This run uses the IHP SG13G2 PDK with a modified .lib file. The gates' delay, capacitance and power values were changed, so the results differ from those of the original IHP SG13G2. The other PDK files (.lef, .gds, wire RC) are unchanged.

[config.mk]
export PLATFORM = ihp-sg13g2
export DESIGN_NAME = seq_div_32
export DESIGN_NICKNAME = d
export VERILOG_FILES = /design/src/rtl/seq_div_32_pkg.sv /design/src/rtl/seq_div_32_rc_add_sub.sv /design/src/rtl/seq_div_32.sv
export SDC_FILE = /design/constraint.sdc
export NUM_CORES = 1
export LEC_CHECK = 0
export BUFFER_PORTS_ARGS = -buffer_cell sg13g2_buf_2
export CORE_ASPECT_RATIO = 0.5
export CORE_UTILIZATION = 53
export DETAILED_ROUTE_END_ITERATION = 7
export HOLD_SLACK_MARGIN = 0.12
export LIB_FILES = /design/modified/sg13g2_stdcell_typ_1p20V_25C.lib
export PLACE_DENSITY = 0.79
export SYNTH_ARGS = -nofsm -noshare
export SYNTH_HDL_FRONTEND = slang
export SYNTH_SLANG_ARGS = --single-unit
[constraint.sdc]
create_clock -name CLK -period 2.7 [get_ports CLK]
set_clock_uncertainty 0.05 [all_clocks]
set_input_delay 0.675 -clock CLK [delete_from_list [all_inputs] [get_ports CLK]]
set_output_delay 0.675 -clock CLK [all_outputs]
set_load 0.05 [all_outputs]
[src/rtl/seq_div_32_pkg.sv]
// seq_div_32 shared definitions: datapath width and divider FSM states.
// Used by the divider and the ripple-carry adder/subtractor.
package seq_div_32_pkg;

  localparam int DATA_WIDTH       = 32;
  localparam int DATA_INDEX_LIMIT = DATA_WIDTH - 1;
  localparam int CNT_W            = 6;

  typedef enum logic [1:0] {
    DIV_ST_IDLE = 2'd0,
    DIV_ST_RUN  = 2'd1,
    DIV_ST_FIX  = 2'd2
  } div_st_e;

endpackage

[src/rtl/seq_div_32_rc_add_sub.sv]
// RC_ADD_SUB_32: 32-bit ripple-carry adder/subtractor.
// SnA=1 computes A-B with CO=1 meaning no borrow.
module RC_ADD_SUB_32
  import seq_div_32_pkg::*;
(
  output logic [DATA_WIDTH-1:0] Y,
  output logic                  CO,
  input  logic [DATA_WIDTH-1:0] A,
  input  logic [DATA_WIDTH-1:0] B,
  input  logic                  SnA
);

  always_comb begin
    logic c;
    logic bx;
    c  = SnA;
    bx = 1'b0;
    Y  = '0;
    for (int i = 0; i <= DATA_INDEX_LIMIT; i++) begin
      bx   = B[i] ^ SnA;
      Y[i] = A[i] ^ bx ^ c;
      c    = (A[i] & bx) | (c & (A[i] ^ bx));
    end
    CO = c;
  end

endmodule

[src/rtl/seq_div_32.sv]
// seq_div_32: restoring shift/subtract divider, one quotient bit per cycle.
// Define SEQ_DIV_SIGNED_EN to build the two's-complement (SIGNED=1) mode.
module seq_div_32
  import seq_div_32_pkg::*;
#(
  parameter int WIDTH = DATA_WIDTH
) (
  input  logic             CLK,
  input  logic             RST,
  input  logic             START,
  input  logic [WIDTH-1:0] DVND,
  input  logic [WIDTH-1:0] DVSR,
  input  logic             SIGNED,
  output logic [WIDTH-1:0] QUOT,
  output logic [WIDTH-1:0] REM,
  output logic             DONE,
  output logic             BUSY,
  output logic             DIV_BY_ZERO
);

  div_st_e          st_q, st_d;
  logic [CNT_W-1:0] cnt_q, cnt_d;
  logic [WIDTH-1:0] r_q, r_d;
  logic [WIDTH-1:0] q_q, q_d;
  logic [WIDTH-1:0] d_q, d_d;
  logic [WIDTH-1:0] quot_q, quot_d;
  logic [WIDTH-1:0] rem_q, rem_d;
  logic             done_q, done_d;
  logic             dbz_q, dbz_d;

  logic [WIDTH-1:0] r_sh, q_sh, trial;
  logic             msb, trial_co, accept;
  logic [WIDTH-1:0] dvnd_abs, dvsr_abs;
  logic [WIDTH-1:0] quot_fix, rem_fix;
  logic             go;

  assign go = (st_q == DIV_ST_IDLE)
            & START & (DVSR != '0);

  assign {msb, r_sh, q_sh} = {r_q, q_q, 1'b0};

  RC_ADD_SUB_32 u_trial (
    .Y   (trial),
    .CO  (trial_co),
    .A   (r_sh),
    .B   (d_q),
    .SnA (1'b1)
  );

  assign accept = msb | trial_co;

`ifdef SEQ_DIV_SIGNED_EN
  logic             neg_q_q, neg_q_d;
  logic             neg_r_q, neg_r_d;
  logic             fix;
  logic             sgn_a, sgn_b;
  logic [WIDTH-1:0] na_in, nb_in;
  logic [WIDTH-1:0] na_out, nb_out;
  logic             na_co_unused;
  logic             nb_co_unused;

  // Negators condition operands in IDLE and fix results in FIX.
  assign fix   = (st_q == DIV_ST_FIX);
  assign na_in = fix ? q_q : DVND;
  assign nb_in = fix ? r_q : DVSR;

  RC_ADD_SUB_32 u_neg_a (
    .Y   (na_out),
    .CO  (na_co_unused),
    .A   ('0),
    .B   (na_in),
    .SnA (1'b1)
  );

  RC_ADD_SUB_32 u_neg_b (
    .Y   (nb_out),
    .CO  (nb_co_unused),
    .A   ('0),
    .B   (nb_in),
    .SnA (1'b1)
  );

  assign sgn_a    = SIGNED & DVND[DATA_INDEX_LIMIT];
  assign sgn_b    = SIGNED & DVSR[DATA_INDEX_LIMIT];
  assign dvnd_abs = sgn_a ? na_out : DVND;
  assign dvsr_abs = sgn_b ? nb_out : DVSR;
  assign quot_fix = neg_q_q ? na_out : q_q;
  assign rem_fix  = neg_r_q ? nb_out : r_q;

  always_comb begin
    neg_q_d = neg_q_q;
    neg_r_d = neg_r_q;
    if (go) begin
      neg_q_d = sgn_a ^ sgn_b;
      neg_r_d = sgn_a;
    end
  end

  always_ff @(posedge CLK or posedge RST) begin
    if (RST) begin
      neg_q_q <= 1'b0;
      neg_r_q <= 1'b0;
    end else begin
      neg_q_q <= neg_q_d;
      neg_r_q <= neg_r_d;
    end
  end
`else
  logic signed_unused;

  assign signed_unused = SIGNED;
  assign dvnd_abs      = DVND;
  assign dvsr_abs      = DVSR;
  assign quot_fix      = q_q;
  assign rem_fix       = r_q;
`endif

  always_comb begin
    st_d   = st_q;
    cnt_d  = cnt_q;
    r_d    = r_q;
    q_d    = q_q;
    d_d    = d_q;
    quot_d = quot_q;
    rem_d  = rem_q;
    dbz_d  = dbz_q;
    done_d = 1'b0;
    unique case (st_q)
      DIV_ST_IDLE: begin
        if (go) begin
          q_d   = dvnd_abs;
          d_d   = dvsr_abs;
          r_d   = '0;
          cnt_d = CNT_W'(WIDTH);
          st_d  = DIV_ST_RUN;
        end else if (START) begin
          quot_d = '1;
          rem_d  = DVND;
          dbz_d  = 1'b1;
          done_d = 1'b1;
        end
      end
      DIV_ST_RUN: begin
        r_d   = accept ? trial : r_sh;
        q_d   = {q_sh[WIDTH-1:1], accept};
        cnt_d = cnt_q - CNT_W'(1);
        if (cnt_q == CNT_W'(1)) begin
          st_d = DIV_ST_FIX;
        end
      end
      DIV_ST_FIX: begin
        quot_d = quot_fix;
        rem_d  = rem_fix;
        dbz_d  = 1'b0;
        done_d = 1'b1;
        st_d   = DIV_ST_IDLE;
      end
      default: st_d = DIV_ST_IDLE;
    endcase
  end

  always_ff @(posedge CLK or posedge RST) begin
    if (RST) begin
      st_q   <= DIV_ST_IDLE;
      cnt_q  <= '0;
      r_q    <= '0;
      q_q    <= '0;
      d_q    <= '0;
      quot_q <= '0;
      rem_q  <= '0;
      done_q <= 1'b0;
      dbz_q  <= 1'b0;
    end else begin
      st_q   <= st_d;
      cnt_q  <= cnt_d;
      r_q    <= r_d;
      q_q    <= q_d;
      d_q    <= d_d;
      quot_q <= quot_d;
      rem_q  <= rem_d;
      done_q <= done_d;
      dbz_q  <= dbz_d;
    end
  end

  assign QUOT        = quot_q;
  assign REM         = rem_q;
  assign DONE        = done_q;
  assign DIV_BY_ZERO = dbz_q;
  assign BUSY        = (st_q != DIV_ST_IDLE);

endmodule

[ihp-sg13g2_excerpts/config.mk]
# Excerpt of ihp-sg13g2/config.mk
# A value set with ?= is a default, which the design's own settings replace.
export DONT_USE_CELLS += \
sg13g2_lgcp_1 \
sg13g2_sighold \
sg13g2_slgcp_1 \
sg13g2_dfrbp_2
export IO_PLACER_V ?= Metal2
export IO_PLACER_H ?= Metal3
export MIN_ROUTING_LAYER    ?= Metal2
export MAX_ROUTING_LAYER    ?= Metal5
[ihp-sg13g2_excerpts/tech.lef]
# Excerpt of ihp-sg13g2/lef/sg13g2_tech.lef
LAYER Metal1
  TYPE ROUTING ;
  DIRECTION HORIZONTAL ;
  PITCH 0.42 ;
  WIDTH 0.16 ;
END Metal1
LAYER Metal2
  TYPE ROUTING ;
  DIRECTION VERTICAL ;
  PITCH 0.48 ;
  WIDTH 0.20 ;
END Metal2
LAYER Metal3
  TYPE ROUTING ;
  DIRECTION HORIZONTAL ;
  PITCH 0.42 ;
  WIDTH 0.20 ;
END Metal3
LAYER Metal4
  TYPE ROUTING ;
  DIRECTION VERTICAL ;
  PITCH 0.48 ;
  WIDTH 0.20 ;
END Metal4
LAYER Metal5
  TYPE ROUTING ;
  DIRECTION HORIZONTAL ;
  PITCH 0.42 ;
  WIDTH 0.20 ;
END Metal5
# Excerpt of ihp-sg13g2/lef/sg13g2_stdcell.lef
SITE CoreSite
  CLASS CORE ;
  SIZE 0.48 BY 3.78 ;
END CoreSite
[ihp-sg13g2_excerpts/setRC.tcl]
# Excerpt of ihp-sg13g2/setRC.tcl
# Resistance in kohm and capacitance in pF, per um of wire. Final timing uses extracted values instead.
set_layer_rc -layer Metal2 -resistance 2.53519E-03 -capacitance 1.69121E-04
set_layer_rc -layer Metal3 -resistance 1.54329E-03 -capacitance 1.82832E-04
set_layer_rc -layer Metal4 -resistance 6.31424E-04 -capacitance 1.66454E-04
set_layer_rc -layer Metal5 -resistance 6.84051E-04 -capacitance 8.57431E-05
set_wire_rc -signal -resistance 2.07259E-03 -capacitance 1.73072E-04
set_wire_rc -clock -resistance 2.48603E-03 -capacitance 1.44812E-04
[ihp-sg13g2_excerpts/modified/cells.lib]
/* Modified .lib (not the original IHP SG13G2 values) */
/* Excerpt of the modified library that the flow read. It holds, for a selection of cell families,
   the type with the most total area after synthesis of the first run. Some cells of the worst setup
   path after layout of the first run are included. Delay tables are given for some arcs of that
   path, cut to the rows and columns near its slews and loads. Where several tables fit an arc's
   edges, the slowest sets its delay; tables that set no delay on this path are left out. The other
   tables are samples, cut to their first index points. Everything else is left out. */
/* /design/modified/sg13g2_stdcell_typ_1p20V_25C.lib (modified) */
library (sg13g2_stdcell_typ_1p20V_25C) {
  delay_model : table_lookup;
  capacitive_load_unit (1,pf);
  leakage_power_unit : "1pW";
  time_unit : "1ns";
  voltage_unit : "1V";
  nom_voltage : 1.2;
  power_lut_template (POWER_7x7ds1) {
    variable_1 : input_transition_time;
    variable_2 : total_output_net_capacitance;
  }
  lu_table_template (TIMING_DELAY_7x7ds1) {
    variable_1 : input_net_transition;
    variable_2 : total_output_net_capacitance;
  }
  power_lut_template (passive_POWER_7x1ds1) {
    variable_1 : input_transition_time;
  }
  cell (sg13g2_a21oi_1) {
    area : 9.072;
    cell_leakage_power : 136.228;
    pin (Y) {
      direction : "output";
      function : "!((A1*A2)+B1)";
    }
    pin (A1) {
      direction : "input";
      capacitance : 0.00346601;
    }
    pin (A2) {
      direction : "input";
      capacitance : 0.00350691;
    }
    pin (B1) {
      direction : "input";
      capacitance : 0.00331003;
    }
  }
  cell (sg13g2_a221oi_1) {
    area : 14.5152;
    pin (Y) {
      direction : "output";
      function : "!((A1*A2)+(B1*B2)+C1)";
      timing () {
        related_pin : "B2";
        timing_sense : negative_unate;
        timing_type : combinational;
        when : "(A1 * !A2 * B1 * !C1)";
        cell_fall (TIMING_DELAY_7x7ds1) {
          index_1 ("0.0966, 0.174");
          index_2 ("0.001, 0.0234");
          values ( \
            "0.0528045, 0.120199", \
            "0.0662805, 0.141719" \
          );
        }
      }
    }
    pin (A1) {
      direction : "input";
      capacitance : 0.00341153;
    }
    pin (A2) {
      direction : "input";
      capacitance : 0.00345284;
    }
    pin (B1) {
      direction : "input";
      capacitance : 0.00336321;
    }
    pin (B2) {
      direction : "input";
      capacitance : 0.00347368;
    }
    pin (C1) {
      direction : "input";
      capacitance : 0.00328429;
    }
  }
  cell (sg13g2_and2_1) {
    area : 9.072;
    cell_leakage_power : 297.238;
    pin (X) {
      direction : "output";
      function : "(A*B)";
      timing () {
        related_pin : "A";
        timing_sense : positive_unate;
        timing_type : combinational;
        cell_rise (TIMING_DELAY_7x7ds1) {
          index_1 ("0.0186, 0.0966, 0.174");
          index_2 ("0.0234, 0.039, 0.0648");
          values ( \
            "0.0878033, 0.11621, 0.162769", \
            "0.109359, 0.137717, 0.184378", \
            "0.123627, 0.152131, 0.198797" \
          );
        }
      }
    }
    pin (A) {
      direction : "input";
      capacitance : 0.00223745;
    }
    pin (B) {
      direction : "input";
      capacitance : 0.00223179;
    }
  }
  cell (sg13g2_buf_1) {
    area : 7.2576;
    cell_leakage_power : 131.277;
    pin (X) {
      direction : "output";
      function : "A";
    }
    pin (A) {
      direction : "input";
      capacitance : 0.00210495;
    }
  }
  cell (sg13g2_buf_4) {
    area : 14.5152;
    pin (X) {
      direction : "output";
      function : "A";
      timing () {
        related_pin : "A";
        timing_sense : positive_unate;
        timing_type : combinational;
        cell_rise (TIMING_DELAY_7x7ds1) {
          index_1 ("0.0186, 0.0966, 0.174");
          index_2 ("0.001, 0.0936");
          values ( \
            "0.0623592, 0.128895", \
            "0.0990546, 0.166632", \
            "0.125021, 0.194774" \
          );
        }
      }
    }
    pin (A) {
      direction : "input";
      capacitance : 0.003443;
    }
  }
  cell (sg13g2_dfrbpq_1) {
    area : 48.9888;
    cell_leakage_power : 556.462;
    pin (Q) {
      direction : "output";
      function : "IQ";
    }
    pin (CLK) {
      direction : "input";
      capacitance : 0.00307434;
      internal_power () {
        rise_power (passive_POWER_7x1ds1) {
          index_1 ("0.0186, 0.0966, 0.174");
          values ( \
            "0.00740136, 0.00714254, 0.00716022" \
          );
        }
      }
    }
    pin (D) {
      direction : "input";
      capacitance : 0.00157578;
    }
    pin (RESET_B) {
      direction : "input";
      capacitance : 0.00564619;
    }
    ff (IQ,IQN) {
      clear : "RESET_B'";
      clocked_on : "CLK";
      next_state : "D";
    }
  }
  cell (sg13g2_dfrbpq_2) {
    area : 50.8032;
    pin (Q) {
      direction : "output";
      function : "IQ";
      timing () {
        related_pin : "CLK";
        timing_sense : non_unate;
        timing_type : rising_edge;
        cell_fall (TIMING_DELAY_7x7ds1) {
          index_1 ("0.0186, 0.0966, 0.174");
          index_2 ("0.001, 0.0468");
          values ( \
            "0.131769, 0.181044", \
            "0.161455, 0.210672", \
            "0.181454, 0.230667" \
          );
        }
      }
    }
    pin (CLK) {
      direction : "input";
      capacitance : 0.00308476;
    }
    pin (D) {
      direction : "input";
      capacitance : 0.00157984;
    }
    pin (RESET_B) {
      direction : "input";
      capacitance : 0.0056951;
    }
    ff (IQ,IQN) {
      clear : "RESET_B'";
      clocked_on : "CLK";
      next_state : "D";
    }
  }
  cell (sg13g2_inv_1) {
    area : 5.4432;
    cell_leakage_power : 110.256;
    pin (Y) {
      direction : "output";
      function : "!(A)";
      timing () {
        related_pin : "A";
        timing_sense : negative_unate;
        timing_type : combinational;
        cell_rise (TIMING_DELAY_7x7ds1) {
          index_1 ("0.0186, 0.0966, 0.174");
          index_2 ("0.001, 0.0234");
          values ( \
            "0.0119275, 0.0492402", \
            "0.0231034, 0.0738798", \
            "0.0286864, 0.0933974" \
          );
        }
      }
    }
    pin (A) {
      direction : "input";
      capacitance : 0.00364166;
    }
  }
  cell (sg13g2_mux2_1) {
    area : 18.144;
    cell_leakage_power : 431.093;
    pin (X) {
      direction : "output";
      function : "(!S*A0)+(S*A1)";
      timing () {
        related_pin : "A0";
        timing_sense : positive_unate;
        timing_type : combinational;
        cell_rise (TIMING_DELAY_7x7ds1) {
          index_1 ("0.0186, 0.0966");
          index_2 ("0.001, 0.0234");
          values ( \
            "0.0800954, 0.151691", \
            "0.1161, 0.188033" \
          );
        }
      }
      internal_power () {
        related_pin : "S";
        rise_power (POWER_7x7ds1) {
          index_1 ("0.0186, 0.0966");
          index_2 ("0.001, 0.0234");
          values ( \
            "0.0084414, 0.00879535", \
            "0.00835645, 0.00869246" \
          );
        }
      }
    }
    pin (A0) {
      direction : "input";
      capacitance : 0.00278055;
    }
    pin (A1) {
      direction : "input";
      capacitance : 0.00288461;
    }
    pin (S) {
      direction : "input";
      capacitance : 0.00505031;
    }
  }
  cell (sg13g2_nand2_1) {
    area : 7.2576;
    cell_leakage_power : 124.306;
    pin (Y) {
      direction : "output";
      function : "!(A*B)";
    }
    pin (A) {
      direction : "input";
      capacitance : 0.00251076;
    }
    pin (B) {
      direction : "input";
      capacitance : 0.00259096;
    }
  }
  cell (sg13g2_nand3b_1) {
    area : 12.7008;
    pin (Y) {
      direction : "output";
      function : "!(!A_N*B*C)";
      timing () {
        related_pin : "C";
        timing_sense : negative_unate;
        timing_type : combinational;
        cell_rise (TIMING_DELAY_7x7ds1) {
          index_1 ("0.0186, 0.0966");
          index_2 ("0.001, 0.0234");
          values ( \
            "0.0211114, 0.0644013", \
            "0.041625, 0.0936975" \
          );
        }
      }
    }
    pin (A_N) {
      direction : "input";
      capacitance : 0.00193363;
    }
    pin (B) {
      direction : "input";
      capacitance : 0.00258659;
    }
    pin (C) {
      direction : "input";
      capacitance : 0.00260116;
    }
  }
  cell (sg13g2_nor2b_1) {
    area : 9.072;
    cell_leakage_power : 187.572;
    pin (Y) {
      direction : "output";
      function : "!(A+!B_N)";
    }
    pin (A) {
      direction : "input";
      capacitance : 0.0032743;
    }
    pin (B_N) {
      direction : "input";
      capacitance : 0.00253784;
    }
  }
  cell (sg13g2_nor3_2) {
    area : 16.3296;
    pin (Y) {
      direction : "output";
      function : "!(A+B+C)";
      timing () {
        related_pin : "C";
        timing_sense : negative_unate;
        timing_type : combinational;
        cell_fall (TIMING_DELAY_7x7ds1) {
          index_1 ("0.174, 0.3294");
          index_2 ("0.001, 0.0468");
          values ( \
            "0.0598297, 0.171817", \
            "0.074491, 0.22896" \
          );
        }
      }
    }
    pin (A) {
      direction : "input";
      capacitance : 0.00645085;
    }
    pin (B) {
      direction : "input";
      capacitance : 0.00644202;
    }
    pin (C) {
      direction : "input";
      capacitance : 0.00624047;
    }
  }
  cell (sg13g2_o21ai_1) {
    area : 9.072;
    cell_leakage_power : 173.497;
    pin (Y) {
      direction : "output";
      function : "!((A1+A2)*B1)";
      timing () {
        related_pin : "A1";
        timing_sense : negative_unate;
        timing_type : combinational;
        cell_rise (TIMING_DELAY_7x7ds1) {
          index_1 ("0.0186, 0.0966, 0.174");
          index_2 ("0.001, 0.0234, 0.039");
          values ( \
            "0.0394365, 0.13194, 0.195281", \
            "0.0562555, 0.151059, 0.214566", \
            "0.0671916, 0.167421, 0.231161" \
          );
        }
      }
      internal_power () {
        related_pin : "B1";
        rise_power (POWER_7x7ds1) {
          index_1 ("0.0186, 0.0966");
          index_2 ("0.001, 0.0234");
          values ( \
            "0.00127734, 0.0016647", \
            "0.00116167, 0.00148667" \
          );
        }
      }
    }
    pin (A1) {
      direction : "input";
      capacitance : 0.00421444;
    }
    pin (A2) {
      direction : "input";
      capacitance : 0.00417575;
    }
    pin (B1) {
      direction : "input";
      capacitance : 0.00401204;
    }
  }
  cell (sg13g2_or4_1) {
    area : 14.5152;
    cell_leakage_power : 173.753;
    pin (X) {
      direction : "output";
      function : "(A+B+C+D)";
      timing () {
        related_pin : "D";
        timing_sense : positive_unate;
        timing_type : combinational;
        cell_rise (TIMING_DELAY_7x7ds1) {
          index_1 ("0.0966, 0.174, 0.3294");
          index_2 ("0.001, 0.0234");
          values ( \
            "0.0992727, 0.169978", \
            "0.123826, 0.196017", \
            "0.158407, 0.234046" \
          );
        }
      }
    }
    pin (A) {
      direction : "input";
      capacitance : 0.00269136;
    }
    pin (B) {
      direction : "input";
      capacitance : 0.00259704;
    }
    pin (C) {
      direction : "input";
      capacitance : 0.00256297;
    }
    pin (D) {
      direction : "input";
      capacitance : 0.00247758;
    }
  }
  cell (sg13g2_xnor2_1) {
    area : 14.5152;
    cell_leakage_power : 225.93;
    pin (Y) {
      direction : "output";
      function : "!(A^B)";
      timing () {
        related_pin : "A";
        timing_sense : non_unate;
        timing_type : combinational;
        cell_rise (TIMING_DELAY_7x7ds1) {
          index_1 ("0.0186, 0.0966");
          index_2 ("0.001, 0.0234, 0.039");
          values ( \
            "0.0342695, 0.117441, 0.174099", \
            "0.0516208, 0.137707, 0.194594" \
          );
        }
      }
    }
    pin (A) {
      direction : "input";
      capacitance : 0.00719589;
    }
    pin (B) {
      direction : "input";
      capacitance : 0.00651304;
    }
  }
}
# results with the modified .lib
# ---- The excerpt's cells in the synthesized netlist of the first run
# cell count area_um2
set synth_cell_usage {}
lappend synth_cell_usage {dfrbpq_1 170 8328.1}
lappend synth_cell_usage {o21ai_1 198 1796.3}
lappend synth_cell_usage {mux2_1 48 870.9}
lappend synth_cell_usage {nand2_1 116 841.9}
lappend synth_cell_usage {nor2b_1 76 689.5}
lappend synth_cell_usage {a21oi_1 69 626.0}
lappend synth_cell_usage {buf_1 78 566.1}
lappend synth_cell_usage {xnor2_1 24 348.4}
lappend synth_cell_usage {inv_1 60 326.6}
lappend synth_cell_usage {a221oi_1 21 304.8}
lappend synth_cell_usage {buf_4 10 145.2}
lappend synth_cell_usage {and2_1 7 63.5}
lappend synth_cell_usage {or4_1 4 58.1}
lappend synth_cell_usage {nand3b_1 4 50.8}
lappend synth_cell_usage {nor3_2 1 16.3}
lappend synth_cell_usage {{other types (19)} 237 2562.3}
lappend synth_cell_usage {total 1123 17594.6}

# ---- Worst setup path after layout of the first run, arc by arc
# Loads are pin plus wire capacitance. Wire resistance can move a delay away from a plain table lookup.
dict set report layout_launch {
  kind {register -> register}
  launch_clk_at_ns 0.3019
}
# cell arc edges wire_delay_in_ns in_slew_ns fanout load_pF arc_delay_ns out_arrival_ns
set layout_path_arcs {}
lappend layout_path_arcs {dfrbpq_2 {CLK to Q} {rise to fall} 0.0000 0.0248 5 0.0267 0.1614 0.4633}
lappend layout_path_arcs {nor2b_2 {B_N to Y} {fall to fall} 0.0006 0.0422 2 0.0113 0.1041 0.5680}
lappend layout_path_arcs {nor4_2 {B to Y} {fall to rise} 0.0001 0.0386 3 0.0183 0.2386 0.8066}
lappend layout_path_arcs {nor3_2 {C to Y} {rise to fall} 0.0001 0.2276 1 0.0079 0.0839 0.8906}
lappend layout_path_arcs {nor4_2 {C to Y} {fall to rise} 0.0001 0.0604 1 0.0031 0.1288 1.0195}
lappend layout_path_arcs {buf_2 {A to X} {rise to rise} 0.0000 0.1027 3 0.0228 0.1138 1.1332}
lappend layout_path_arcs {nor4_2 {A to Y} {rise to fall} 0.0003 0.0512 1 0.0108 0.0606 1.1941}
lappend layout_path_arcs {nor4_2 {B to Y} {fall to rise} 0.0002 0.0470 1 0.0044 0.1495 1.3438}
lappend layout_path_arcs {buf_4 {A to X} {rise to rise} 0.0000 0.1119 6 0.0372 0.1303 1.4741}
lappend layout_path_arcs {a21oi_2 {A2 to Y} {rise to fall} 0.0011 0.0481 2 0.0088 0.0451 1.5203}
lappend layout_path_arcs {a221oi_1 {B1 to Y} {fall to rise} 0.0001 0.0380 2 0.0086 0.1122 1.6325}
lappend layout_path_arcs {a221oi_1 {B2 to Y} {rise to fall} 0.0001 0.1120 1 0.0044 0.0661 1.6987}
lappend layout_path_arcs {buf_2 {A to X} {fall to fall} 0.0000 0.0604 3 0.0185 0.0915 1.7902}
lappend layout_path_arcs {a221oi_1 {A1 to Y} {fall to rise} 0.0004 0.0361 1 0.0094 0.1241 1.9147}
lappend layout_path_arcs {nor4_2 {A to Y} {rise to fall} 0.0001 0.1184 1 0.0032 0.0779 1.9927}
lappend layout_path_arcs {buf_2 {A to X} {fall to fall} 0.0000 0.0489 3 0.0163 0.0842 2.0770}
lappend layout_path_arcs {a221oi_1 {C1 to Y} {fall to rise} 0.0002 0.0330 2 0.0099 0.0876 2.1647}
lappend layout_path_arcs {or4_1 {D to X} {rise to rise} 0.0002 0.1224 1 0.0046 0.1189 2.2837}
lappend layout_path_arcs {buf_4 {A to X} {rise to rise} 0.0000 0.0374 4 0.0336 0.0942 2.3780}
lappend layout_path_arcs {buf_4 {A to X} {rise to rise} 0.0010 0.0431 8 0.0531 0.1112 2.4901}
lappend layout_path_arcs {and2_1 {A to X} {rise to rise} 0.0004 0.0598 5 0.0394 0.1281 2.6186}
lappend layout_path_arcs {a22oi_1 {A2 to Y} {rise to fall} 0.0003 0.1082 1 0.0052 0.0669 2.6858}
lappend layout_path_arcs {nand3b_1 {C to Y} {fall to rise} 0.0000 0.0426 1 0.0026 0.0308 2.7166}
dict set report layout_path_end {
  arrival_ns 2.7166
  required_ns 2.8626
  setup_slack_ns 0.1460
}

# results with the modified .lib
==> results.cfg, run 1 <==
[timing]
period_minus_slack_ns = 2.55
setup_viol = 0
rsz0062_at_grt = true
fanout_violations = 1
final.setup.tns_ns = 0
hold_viol_final = 0
max_freq_mhz = 392
drv_slew = 0
fin_crit_sh_pct = 94.6
tightest_slew_ns = 0.526
max_slew_margin_pct = 79.0

[outcome]
run_status = complete, but fails checks
violations = fanout limit

[clock_network]
cts_made_buffers = 49
tritoncts = built
h-tree-depth = 5
cts_hold_buf = 0
clock-sinks = 170
clkTransAtPathRegs_ns = 0.02
clk_latency_ns = 0.31
clock_path_buffers = 3
clock-root-buffer = buf_8

[flow_run]
drv_cap = 0

[final_layout]
multi_input_area_um2 = 7910
postLayoutCoreUtil_pct = 64.4
diodes = 0
final-seq-area_um2 = 8330
final_layout_size_suffix_gt1_share_pct = 17.7
nets = 1417
fillCellCount = 1550
area_growth_pct = 17.5
layout.cells.non_filler = 1357
stdcell_area_um2 = 20700

[setup_path]
critPathRequiredTime_ns = 2.86
critical_path_class = reg -> reg
crit_path_cell_trace = nor2b_2 -> nor4_2 -> nor3_2 -> nor4_2 -> buf_2 -> nor4_2 -> nor4_2 -> buf_4 -> a21oi_2 -> a221oi_1 -> a221oi_1 -> buf_2 -> a221oi_1 -> nor4_2 -> buf_2 -> a221oi_1 -> or4_1 -> buf_4 -> buf_4 -> and2_1 -> a22oi_1 -> nand3b_1
slowest_stage = nor4_2
critPathLaunchType = flip-flop
arrival_ns = 2.72
critPathMostFrequentCell = nor4_2
cp-end-kind = flip-flop
cpPeakStageDelay_ns = 0.24
path_max_fanout = 8

[placed_design]
routabilityCongestion = 0.498
portBuffers = 133
dp.final_hpwl_mm = 29.6
place_area_um2 = 18900
dpl.cell_count = 1287

[floorplan]
core-area_um2 = 32100
pin_count = 135
dieArea_um2 = 48000
initial_utilization_pct = 54.8
die_h_um = 164
die_w_um = 293
row_count = 33
taps = 0

[global_routing]
track_usage_pct = 10.7
grt_start_max_net_pins = 17
grt_remaining_overflow = 0
grt_antenna_before_repair = 0
grt_pass1_vias = 8715
grt_first_pass_wirelength_mm = 60.5

[synth]
yosysWarnings = 1
netlist_area_um2 = 17600
synth-xor-area-share_pct = 3.88
synth_seq_area_share_pct = 47.3
syn_nets = 1191
synthFlopType = dfrbpq_1
synth_comb_area_leader = compound AO/OA/AOI/OAI gates
yosys.area_share.simple_pct = 17.2
syn_inst = 1123
synth_seq_cells = 170
synth.distinct_cells = 34
syn_avg_cell_area_um2 = 15.7
synth_compound_area_share_pct = 18.6
muxShareOfSynthArea_pct = 4.95

[detailed_routing]
first_iter_violations = 801
ant_nets = 0
routedWlPerCell_um = 28.9
vias = 9035
vias_per_cell = 6.66
routed_wirelength_mm = 39.2
drc = 0
drt_first_pass_iters = 5

[power_and_ir_drop]
vdd_drop_max_mv = 16.8
cellLeakagePower_uw = 1.32
p_per_area_nw_per_um2 = 556

[worst_hold_path]
hold_class = reg -> reg
==> per-layer routing <==
metal	wire length (um)	GRT usage (%)
Metal4	2260	0.230
Metal3	16400	16.1
Metal2	20500	27.7
Metal5	38	0
==> power by group <==
part | total [uW] | switching [uW] | internal (uW)
registers | 3870 | 688 | 3180
logic | 5370 | 3400 | 1960
clock network | 2260 | 879 | 1380
total | 11500 | 4970 | 6520
==> cell usage after synthesis (20+ instances only) <==
cell type,count,area (um^2)
a21oi_1,69,626
a221oi_1,21,305
a22oi_1,38,412
buf_1,78,566
buf_2,23,209
dfrbpq_1,170,8330
inv_1,60,327
mux2_1,48,871
nand2_1,116,842
nand2b_1,24,218
nand3_1,20,181
nor2_1,38,276
nor2b_1,76,689
o21ai_1,198,1800
xnor2_1,24,348
xor2_1,23,334
==> final timing paths <==
| path | start | to | slack [ns] | cells past startpoint |
|---|---|---|---|---|
| min in group asynchronous | RST | q_q[4]$_DFFE_PP0P_ | 0.55 | 2 |
| setup / recovery | d_q[15]$_DFFE_PP0P_ | r_q[0]$_DFFE_PP0P_ | 0.15 | 22 |
| setup reg to reg | d_q[15]$_DFFE_PP0P_ | r_q[0]$_DFFE_PP0P_ | 0.15 | 22 |
| hold reg to reg | cnt_q[2]$_DFFE_PP0P_ | cnt_q[2]$_DFFE_PP0P_ | 0.17 | 2 |
| max in group asynchronous | RST | q_q[25]$_DFFE_PP0P_ | 1.37 | 5 |
| hold / removal | cnt_q[2]$_DFFE_PP0P_ | cnt_q[2]$_DFFE_PP0P_ | 0.17 | 2 |
==> final cells by class <==
type / instances / area share [%]
clock buffer: 59 / 7.98
inverter: 60 / 1.58
multi-input combinational: 776 / 38.3
sequential: 170 / 40.3
timing repair buffer: 292 / 11.9
==> layout by cell type (no fill, tap or decap), types with 13 or more instances in the layout <==
| cell type | count |
|---|---|
| o21ai_1 | 198 |
| nor4_1 | 13 |
| dfrbpq_1 | 169 |
| nand2b_1 | 24 |
| xor2_1 | 23 |
| nor3_1 | 14 |
| buf_16 | 16 |
| xnor2_1 | 24 |
| buf_4 | 16 |
| a22oi_1 | 38 |
| nor2_1 | 38 |
| nor2b_1 | 75 |
| buf_8 | 34 |
| nand2_1 | 116 |
| inv_1 | 60 |
| buf_1 | 131 |
| a21oi_1 | 69 |
| a221oi_1 | 21 |
| buf_2 | 154 |
| nand3_1 | 20 |
| mux2_1 | 48 |
==> worst max-delay path, delay by kind of cell, from the launching register on <==
| family | cells | cell delay [ns] |
|---|---|---|
| compound gates | 6 | 0.51 |
| buf+inv | 6 | 0.61 |
| flops | 1 | 0.16 |
| simple gates | 10 | 1.12 |
==> what timing repair did <==
action / CTS / global route
pin swaps: 2 / 13
endpoints found under the setup margin: 29 / 33
resized for setup: 3 / 12
setup buffers: 1 / 11
==> flip-flops by register name, indices dropped and copies added (netlist names) <==
register     count
r_q             32
DIV_BY_ZERO      1
q_q             32
st_q             2
REM             32
cnt_q            6
d_q             32
QUOT            32
DONE             1
==> per-stage QoR <==
step	hold WS (ns)	worst slack, ns	total power, uW
2_1_floorplan	0.150	0.00493	7760
3_3_place_gp	0.159	0.0491	8640
3_5_place_dp	0.162	-0.0470	8890
4_1_cts	0.152	0.00732	11200
5_1_grt	0.180	-0.0292	12200
6_report	0.169	0.146	11500
==> logic make-up (layout without fill, tap and decap cells) <==
group           Yosys count  in the layout
simple gates            345            345
compound gates          336            336
buf+inv                 177            411
flops                   170            170
mux                      48             48
xor+xnor                 47             47
No activity file was read; power rests on OpenSTA's default activity.
==> run 2, diff against run 1 <==
GPL_TIMING_DRIVEN = 0   (was default)
# results with the modified .lib
==> run 2 against run 1 <==
The flow finishes with violations (fanout limit, setup timing). Largest cell class unchanged. Fmax decreased by 7.2%. Clock power about the same. Core utilization increased by 3.4 points. Critical path depth increased by 1. Die area unchanged. Total power increased by 7.3%. Via count increased by 7.0%.
==> results.cfg, run 2 (synthesized netlist as in run 1, its figures left out) <==
[final_layout]
stdcell_area_um2 = 21800
most-common-layout-cells = o21ai_1, buf_1, dfrbpq_1, buf_2, nand2_1
diodes = 0
fillCellCount = 1445
final_layout_size_suffix_gt1_share_pct = 19.2
postLayoutCoreUtil_pct = 67.8
area_growth_pct = 23.6
nets = 1507
final_common_cell = o21ai_1

[clock_network]
h-tree-depth = 5
clock-sinks = 170
clock_path_buffers = 3
clock-root-buffer = buf_8
clkTransAtPathRegs_ns = 0.03
cts_hold_buf = 0
clk_latency_ns = 0.31
cts_made_buffers = 49
tritoncts = built

[timing]
fin_crit_sh_pct = 102
drv_slew = 0
final.setup.worst_slack_ns = -0.0530
fanout_violations = 1
max_slew_margin_pct = 80.5
final.setup.tns_ns = -0.405
period_minus_slack_ns = 2.75
setup_viol = 16
tightest_slew_ns = 0.489
max_freq_mhz = 363
rsz0062_at_grt = true
finalHoldWorstSlack_ns = 0.171
hold_viol_final = 0

[global_routing]
grt_pass1_vias = 8992
track_usage_pct = 11.8
grt_first_pass_wirelength_mm = 65.5
grt_antenna_before_repair = 0
grt_start_max_net_pins = 17
grt_remaining_overflow = 0

[outcome]
run_status = complete, but fails checks
violations = fanout limit, setup timing

[floorplan]
taps = 0
pin_count = 135
row_count = 33
die_w_um = 293
core-area_um2 = 32100
die_h_um = 164
initial_utilization_pct = 54.8
dieArea_um2 = 48000

[setup_path]
path_max_fanout = 5
cpPeakStageDelay_ns = 0.25
critical_path_class = reg -> reg
critPathRequiredTime_ns = 2.87
critPathLaunchType = flip-flop
crit_path_cell_trace = nor2b_2 -> nor4_2 -> buf_2 -> nor3_2 -> nor4_2 -> buf_2 -> nor4_2 -> nor4_2 -> buf_4 -> buf_1 -> o21ai_1 -> nor4_2 -> a221oi_1 -> a221oi_1 -> nor4_2 -> a221oi_1 -> or4_1 -> buf_8 -> buf_1 -> buf_8 -> xnor2_1 -> mux2_1 -> nand2_1
arrival_ns = 2.92
critPathMostFrequentCell = nor4_2
slowest_stage = nor4_2
cp-end-kind = flip-flop

[detailed_routing]
vias_per_cell = 6.68
wl_metal4_mm = 3.52
routedWlPerCell_um = 30.5
drt_first_pass_iters = 5
metal2Wirelength_mm = 22.8
ant_nets = 0
wl_metal3_mm = 17.7
vias = 9665
routed_wirelength_mm = 44.1
first_iter_violations = 819
drc = 0

[power_and_ir_drop]
vdd_drop_max_mv = 9.74
sw_frac_of_total_pct = 43.0
comb_power_share_pct = 52.4
p_clk_share_pct = 18.5
p_int_uw = 7030
p_per_area_nw_per_um2 = 567
cellLeakagePower_uw = 1.25
switchingPower_uw = 5300
seqPwrFrac_pct = 29.0

[flow_run]
drv_cap = 0

[worst_hold_path]
hold_class = reg -> reg

[placed_design]
dp.final_hpwl_mm = 33.0
routabilityCongestion = 0.473
dp_slack_ns = -0.521
portBuffers = 133
place_area_um2 = 19500
[run 2: changes by cell type in the layout (fill, tap and decap cells not counted), sizes merged]
cell | previous run | this run
buf | 351 | 441
[run 2: worst paths after layout]
check / slack (ns) / start / to / depth (start not counted)
max: -0.05 / d_q[15]$_DFFE_PP0P_ / r_q[31]$_DFFE_PP0P_ / 23
max in group asynchronous: 1.30 / RST / QUOT[16]$_DFFE_PP0P_ / 6
min reg2reg: 0.17 / q_q[17]$_DFFE_PP0P_ / q_q[17]$_DFFE_PP0P_ / 2
min: 0.17 / q_q[17]$_DFFE_PP0P_ / q_q[17]$_DFFE_PP0P_ / 2
max reg2reg: -0.05 / d_q[15]$_DFFE_PP0P_ / r_q[31]$_DFFE_PP0P_ / 23
min in group asynchronous: 0.78 / RST / QUOT[29]$_DFFE_PP0P_ / 4
[run 2: worst max-delay path, delay by kind of cell, from the launching register on]
kind	cells	cell delay, ns
multiplexers	1	0.17
AO/OA/AOI/OAI	4	0.43
XOR/XNOR	1	0.05
flip-flops	1	0.17
buffers and inverters	7	0.57
AND/OR/NAND/NOR	10	1.23
[run 2: timing repair]
item | in CTS | in global routing
setup endpoints to repair | 33 | 33
endpoints found under the hold margin | 0 | 0
gates resized for setup | 16 | 40
cloned | 0 | 0
setup buffers | 20 | 29
pin swaps | 15 | 34
[run 2: layout make-up]
cell class / instances / area (um^2) / share of cell area (%)
clock buffers: 59 / 1650 / 7.58
flip-flops and latches: 170 / 8340 / 38.3
multi-input cells: 776 / 7920 / 36.4
repair buffers: 269 / 2450 / 11.2
inverters: 60 / 328 / 1.51
plain buffers: 113 / 1070 / 4.94
[run 2: per-stage QoR]
| step | total power [uW] | cells |
|---|---|---|
| floorplan | 7760 | 1123 |
| global placement | 8800 | 1256 |
| detailed placement | 9200 | 1348 |
| CTS | 11700 | 1427 |
| global route | 13100 | 1447 |
| finish | 12300 | 1447 |
[run 2: layer usage]
| layer | GRT usage, % | vias up | part of all wire (%) |
|---|---|---|---|
| Metal1 | - | 4631 | - |
| Metal2 | 31.2 | 4474 | 52 |
| Metal3 | 17.0 | 552 | 40 |
| Metal4 | 0.754 | 8 | 8.0 |
| Metal5 | 0 | - | 0.12 |
[run 2: power by group through the flow]
stage                     combinational [uW]  sequential, uW  clock [uW]
final                                   6470            3580        2280
after global routing                    7020            3650        2390
after CTS                               5890            3550        2270
after detailed placement                5650            3560           0
after global placement                  5260            3540           0
after floorplan                         4050            3720           0
==> run 3, diff against run 2 <==
CORE_UTILIZATION = 59   (was 53)
PLACE_DENSITY = 0.83   (was 0.79)
clock period = 2.6 ns   (was 2.7 ns; I/O delays follow)
# results with the modified .lib
==> run 3 against run 2 <==
The run still ends with fanout limit, setup timing unresolved. First-iteration DRC count is 34% higher. Die area is 8.5% lower. Count of clock-buffer cells in the layout stayed put. Critical path type unchanged. Highest routed layer unchanged.
==> results.cfg, run 3 (synthesized netlist as in run 1, its figures left out) <==
[placed_design]
place_area_um2 = 19500
routabilityCongestion = 0.487
dp_slack_ns = -0.705
dp.final_hpwl_mm = 33.3
portBuffers = 133

[timing]
setup_viol = 26
max_slew_margin_pct = 80.9
fanout_violations = 1
final.setup.worst_slack_ns = -0.113
tightest_slew_ns = 0.480
finalHoldWorstSlack_ns = 0.174
drv_slew = 0
period_minus_slack_ns = 2.71
max_freq_mhz = 369
hold_viol_final = 0
rsz0062_at_grt = true
fin_crit_sh_pct = 104

[outcome]
violations = fanout limit, setup timing
run_status = complete, but fails checks

[flow_run]
drv_cap = 0

[floorplan]
dieArea_um2 = 43900
taps = 0
die_h_um = 157
initial_utilization_pct = 61.6
core-area_um2 = 28600
pin_count = 135
row_count = 31
die_w_um = 279

[clock_network]
clkTransAtPathRegs_ns = 0.03
tritoncts = built
cts_made_buffers = 49
h-tree-depth = 5
clock-root-buffer = buf_8
clock_path_buffers = 3
clk_latency_ns = 0.31
cts_hold_buf = 0
clock-sinks = 170

[setup_path]
critPathRequiredTime_ns = 2.77
critical_path_class = reg -> reg
cp-end-kind = flip-flop
cpPeakStageDelay_ns = 0.23
slowest_stage = or4_1
critPathMostFrequentCell = buf_2
critPathLaunchType = flip-flop
arrival_ns = 2.88
path_max_fanout = 8

[global_routing]
grt_pass1_vias = 9055
grt_remaining_overflow = 0
track_usage_pct = 13.2
grt_antenna_before_repair = 0
grt_first_pass_wirelength_mm = 66.6
grt_start_max_net_pins = 17

[final_layout]
stdcell_area_um2 = 21900
nets = 1522
diodes = 0
most-common-layout-cells = buf_1, o21ai_1, buf_2
area_growth_pct = 24.2
final_common_cell = buf_1
final_layout_size_suffix_gt1_share_pct = 19.6

[power_and_ir_drop]
p_per_area_nw_per_um2 = 594
cellLeakagePower_uw = 0.891
vdd_drop_max_mv = 18.6
total_power_uw = 13000

[detailed_routing]
first_iter_violations = 1094
ant_nets = 0
vias = 10090
drt_first_pass_iters = 4
routed_wirelength_mm = 46.4
routedWlPerCell_um = 31.7
vias_per_cell = 6.90
drc = 0

[worst_hold_path]
hold_class = reg -> reg
-- run 3: cell count changes in the layout (fill, tap and decap cells not counted), sizes merged --
cell  before  now
buf      441  456
-- run 3: cell type report --
cell class	count	area [um^2]
flip-flops and latches	170	8340
multi-input cells	776	7950
fillers	1102	6720
repair buffers	287	2550
clock buffers	59	1650
plain buffers	110	1040
inverters	60	330
-- run 3: repair_timing --
item                       in CTS  in global routing
pin swaps                      21                 29
setup buffers                  20                 45
setup endpoints to repair      33                 33
resized for setup              31                 37
hold endpoints to repair        0                  0
-- run 3: through the flow --
stage                     cells  utilization [%]  setup TNS (ns)
final                      1462             76.5           -1.29
after detailed placement   1349             68.2          -16.00
after CTS                  1426             74.9          -0.337
after floorplan            1123                -               0
after global placement     1256             65.8           -6.82
after global routing       1462             76.5           -6.14
-- run 3: metal layers --
| metal | wire (um) | GRT usage, % |
|---|---|---|
| Metal2 | 23200 | 34.7 |
| Metal3 | 18500 | 19.2 |
| Metal4 | 4480 | 0.688 |
| Metal5 | 154 | 0.0713 |
-- run 3: worst max-delay path, delay by kind of cell, from the launching register on --
kind / cells / cell delay [ns]
AO/OA/AOI/OAI: 7 / 0.55
flip-flops: 1 / 0.15
AND/OR/NAND/NOR: 9 / 0.84
buffers and inverters: 12 / 1.02
-- run 3: final timing paths --
kind | start | slack, ns | endpoint | cells after the start
worst max-delay path | r_q[14]$_DFFE_PP0P_ | -0.11 | r_q[22]$_DFFE_PP0P_ | 28
worst min-delay path | q_q[6]$_DFFE_PP0P_ | 0.17 | q_q[6]$_DFFE_PP0P_ | 2
worst max register to register | r_q[14]$_DFFE_PP0P_ | -0.11 | r_q[22]$_DFFE_PP0P_ | 28
worst min register to register | q_q[6]$_DFFE_PP0P_ | 0.17 | q_q[6]$_DFFE_PP0P_ | 2
max in group asynchronous | RST | 1.09 | r_q[2]$_DFFE_PP0P_ | 6
min in group asynchronous | RST | 0.81 | QUOT[27]$_DFFE_PP0P_ | 4
-- run 3: report_power, final --
part           internal (uW)  switching, uW
clock network           1430            933
logic                   2560           4300
registers               3300            452
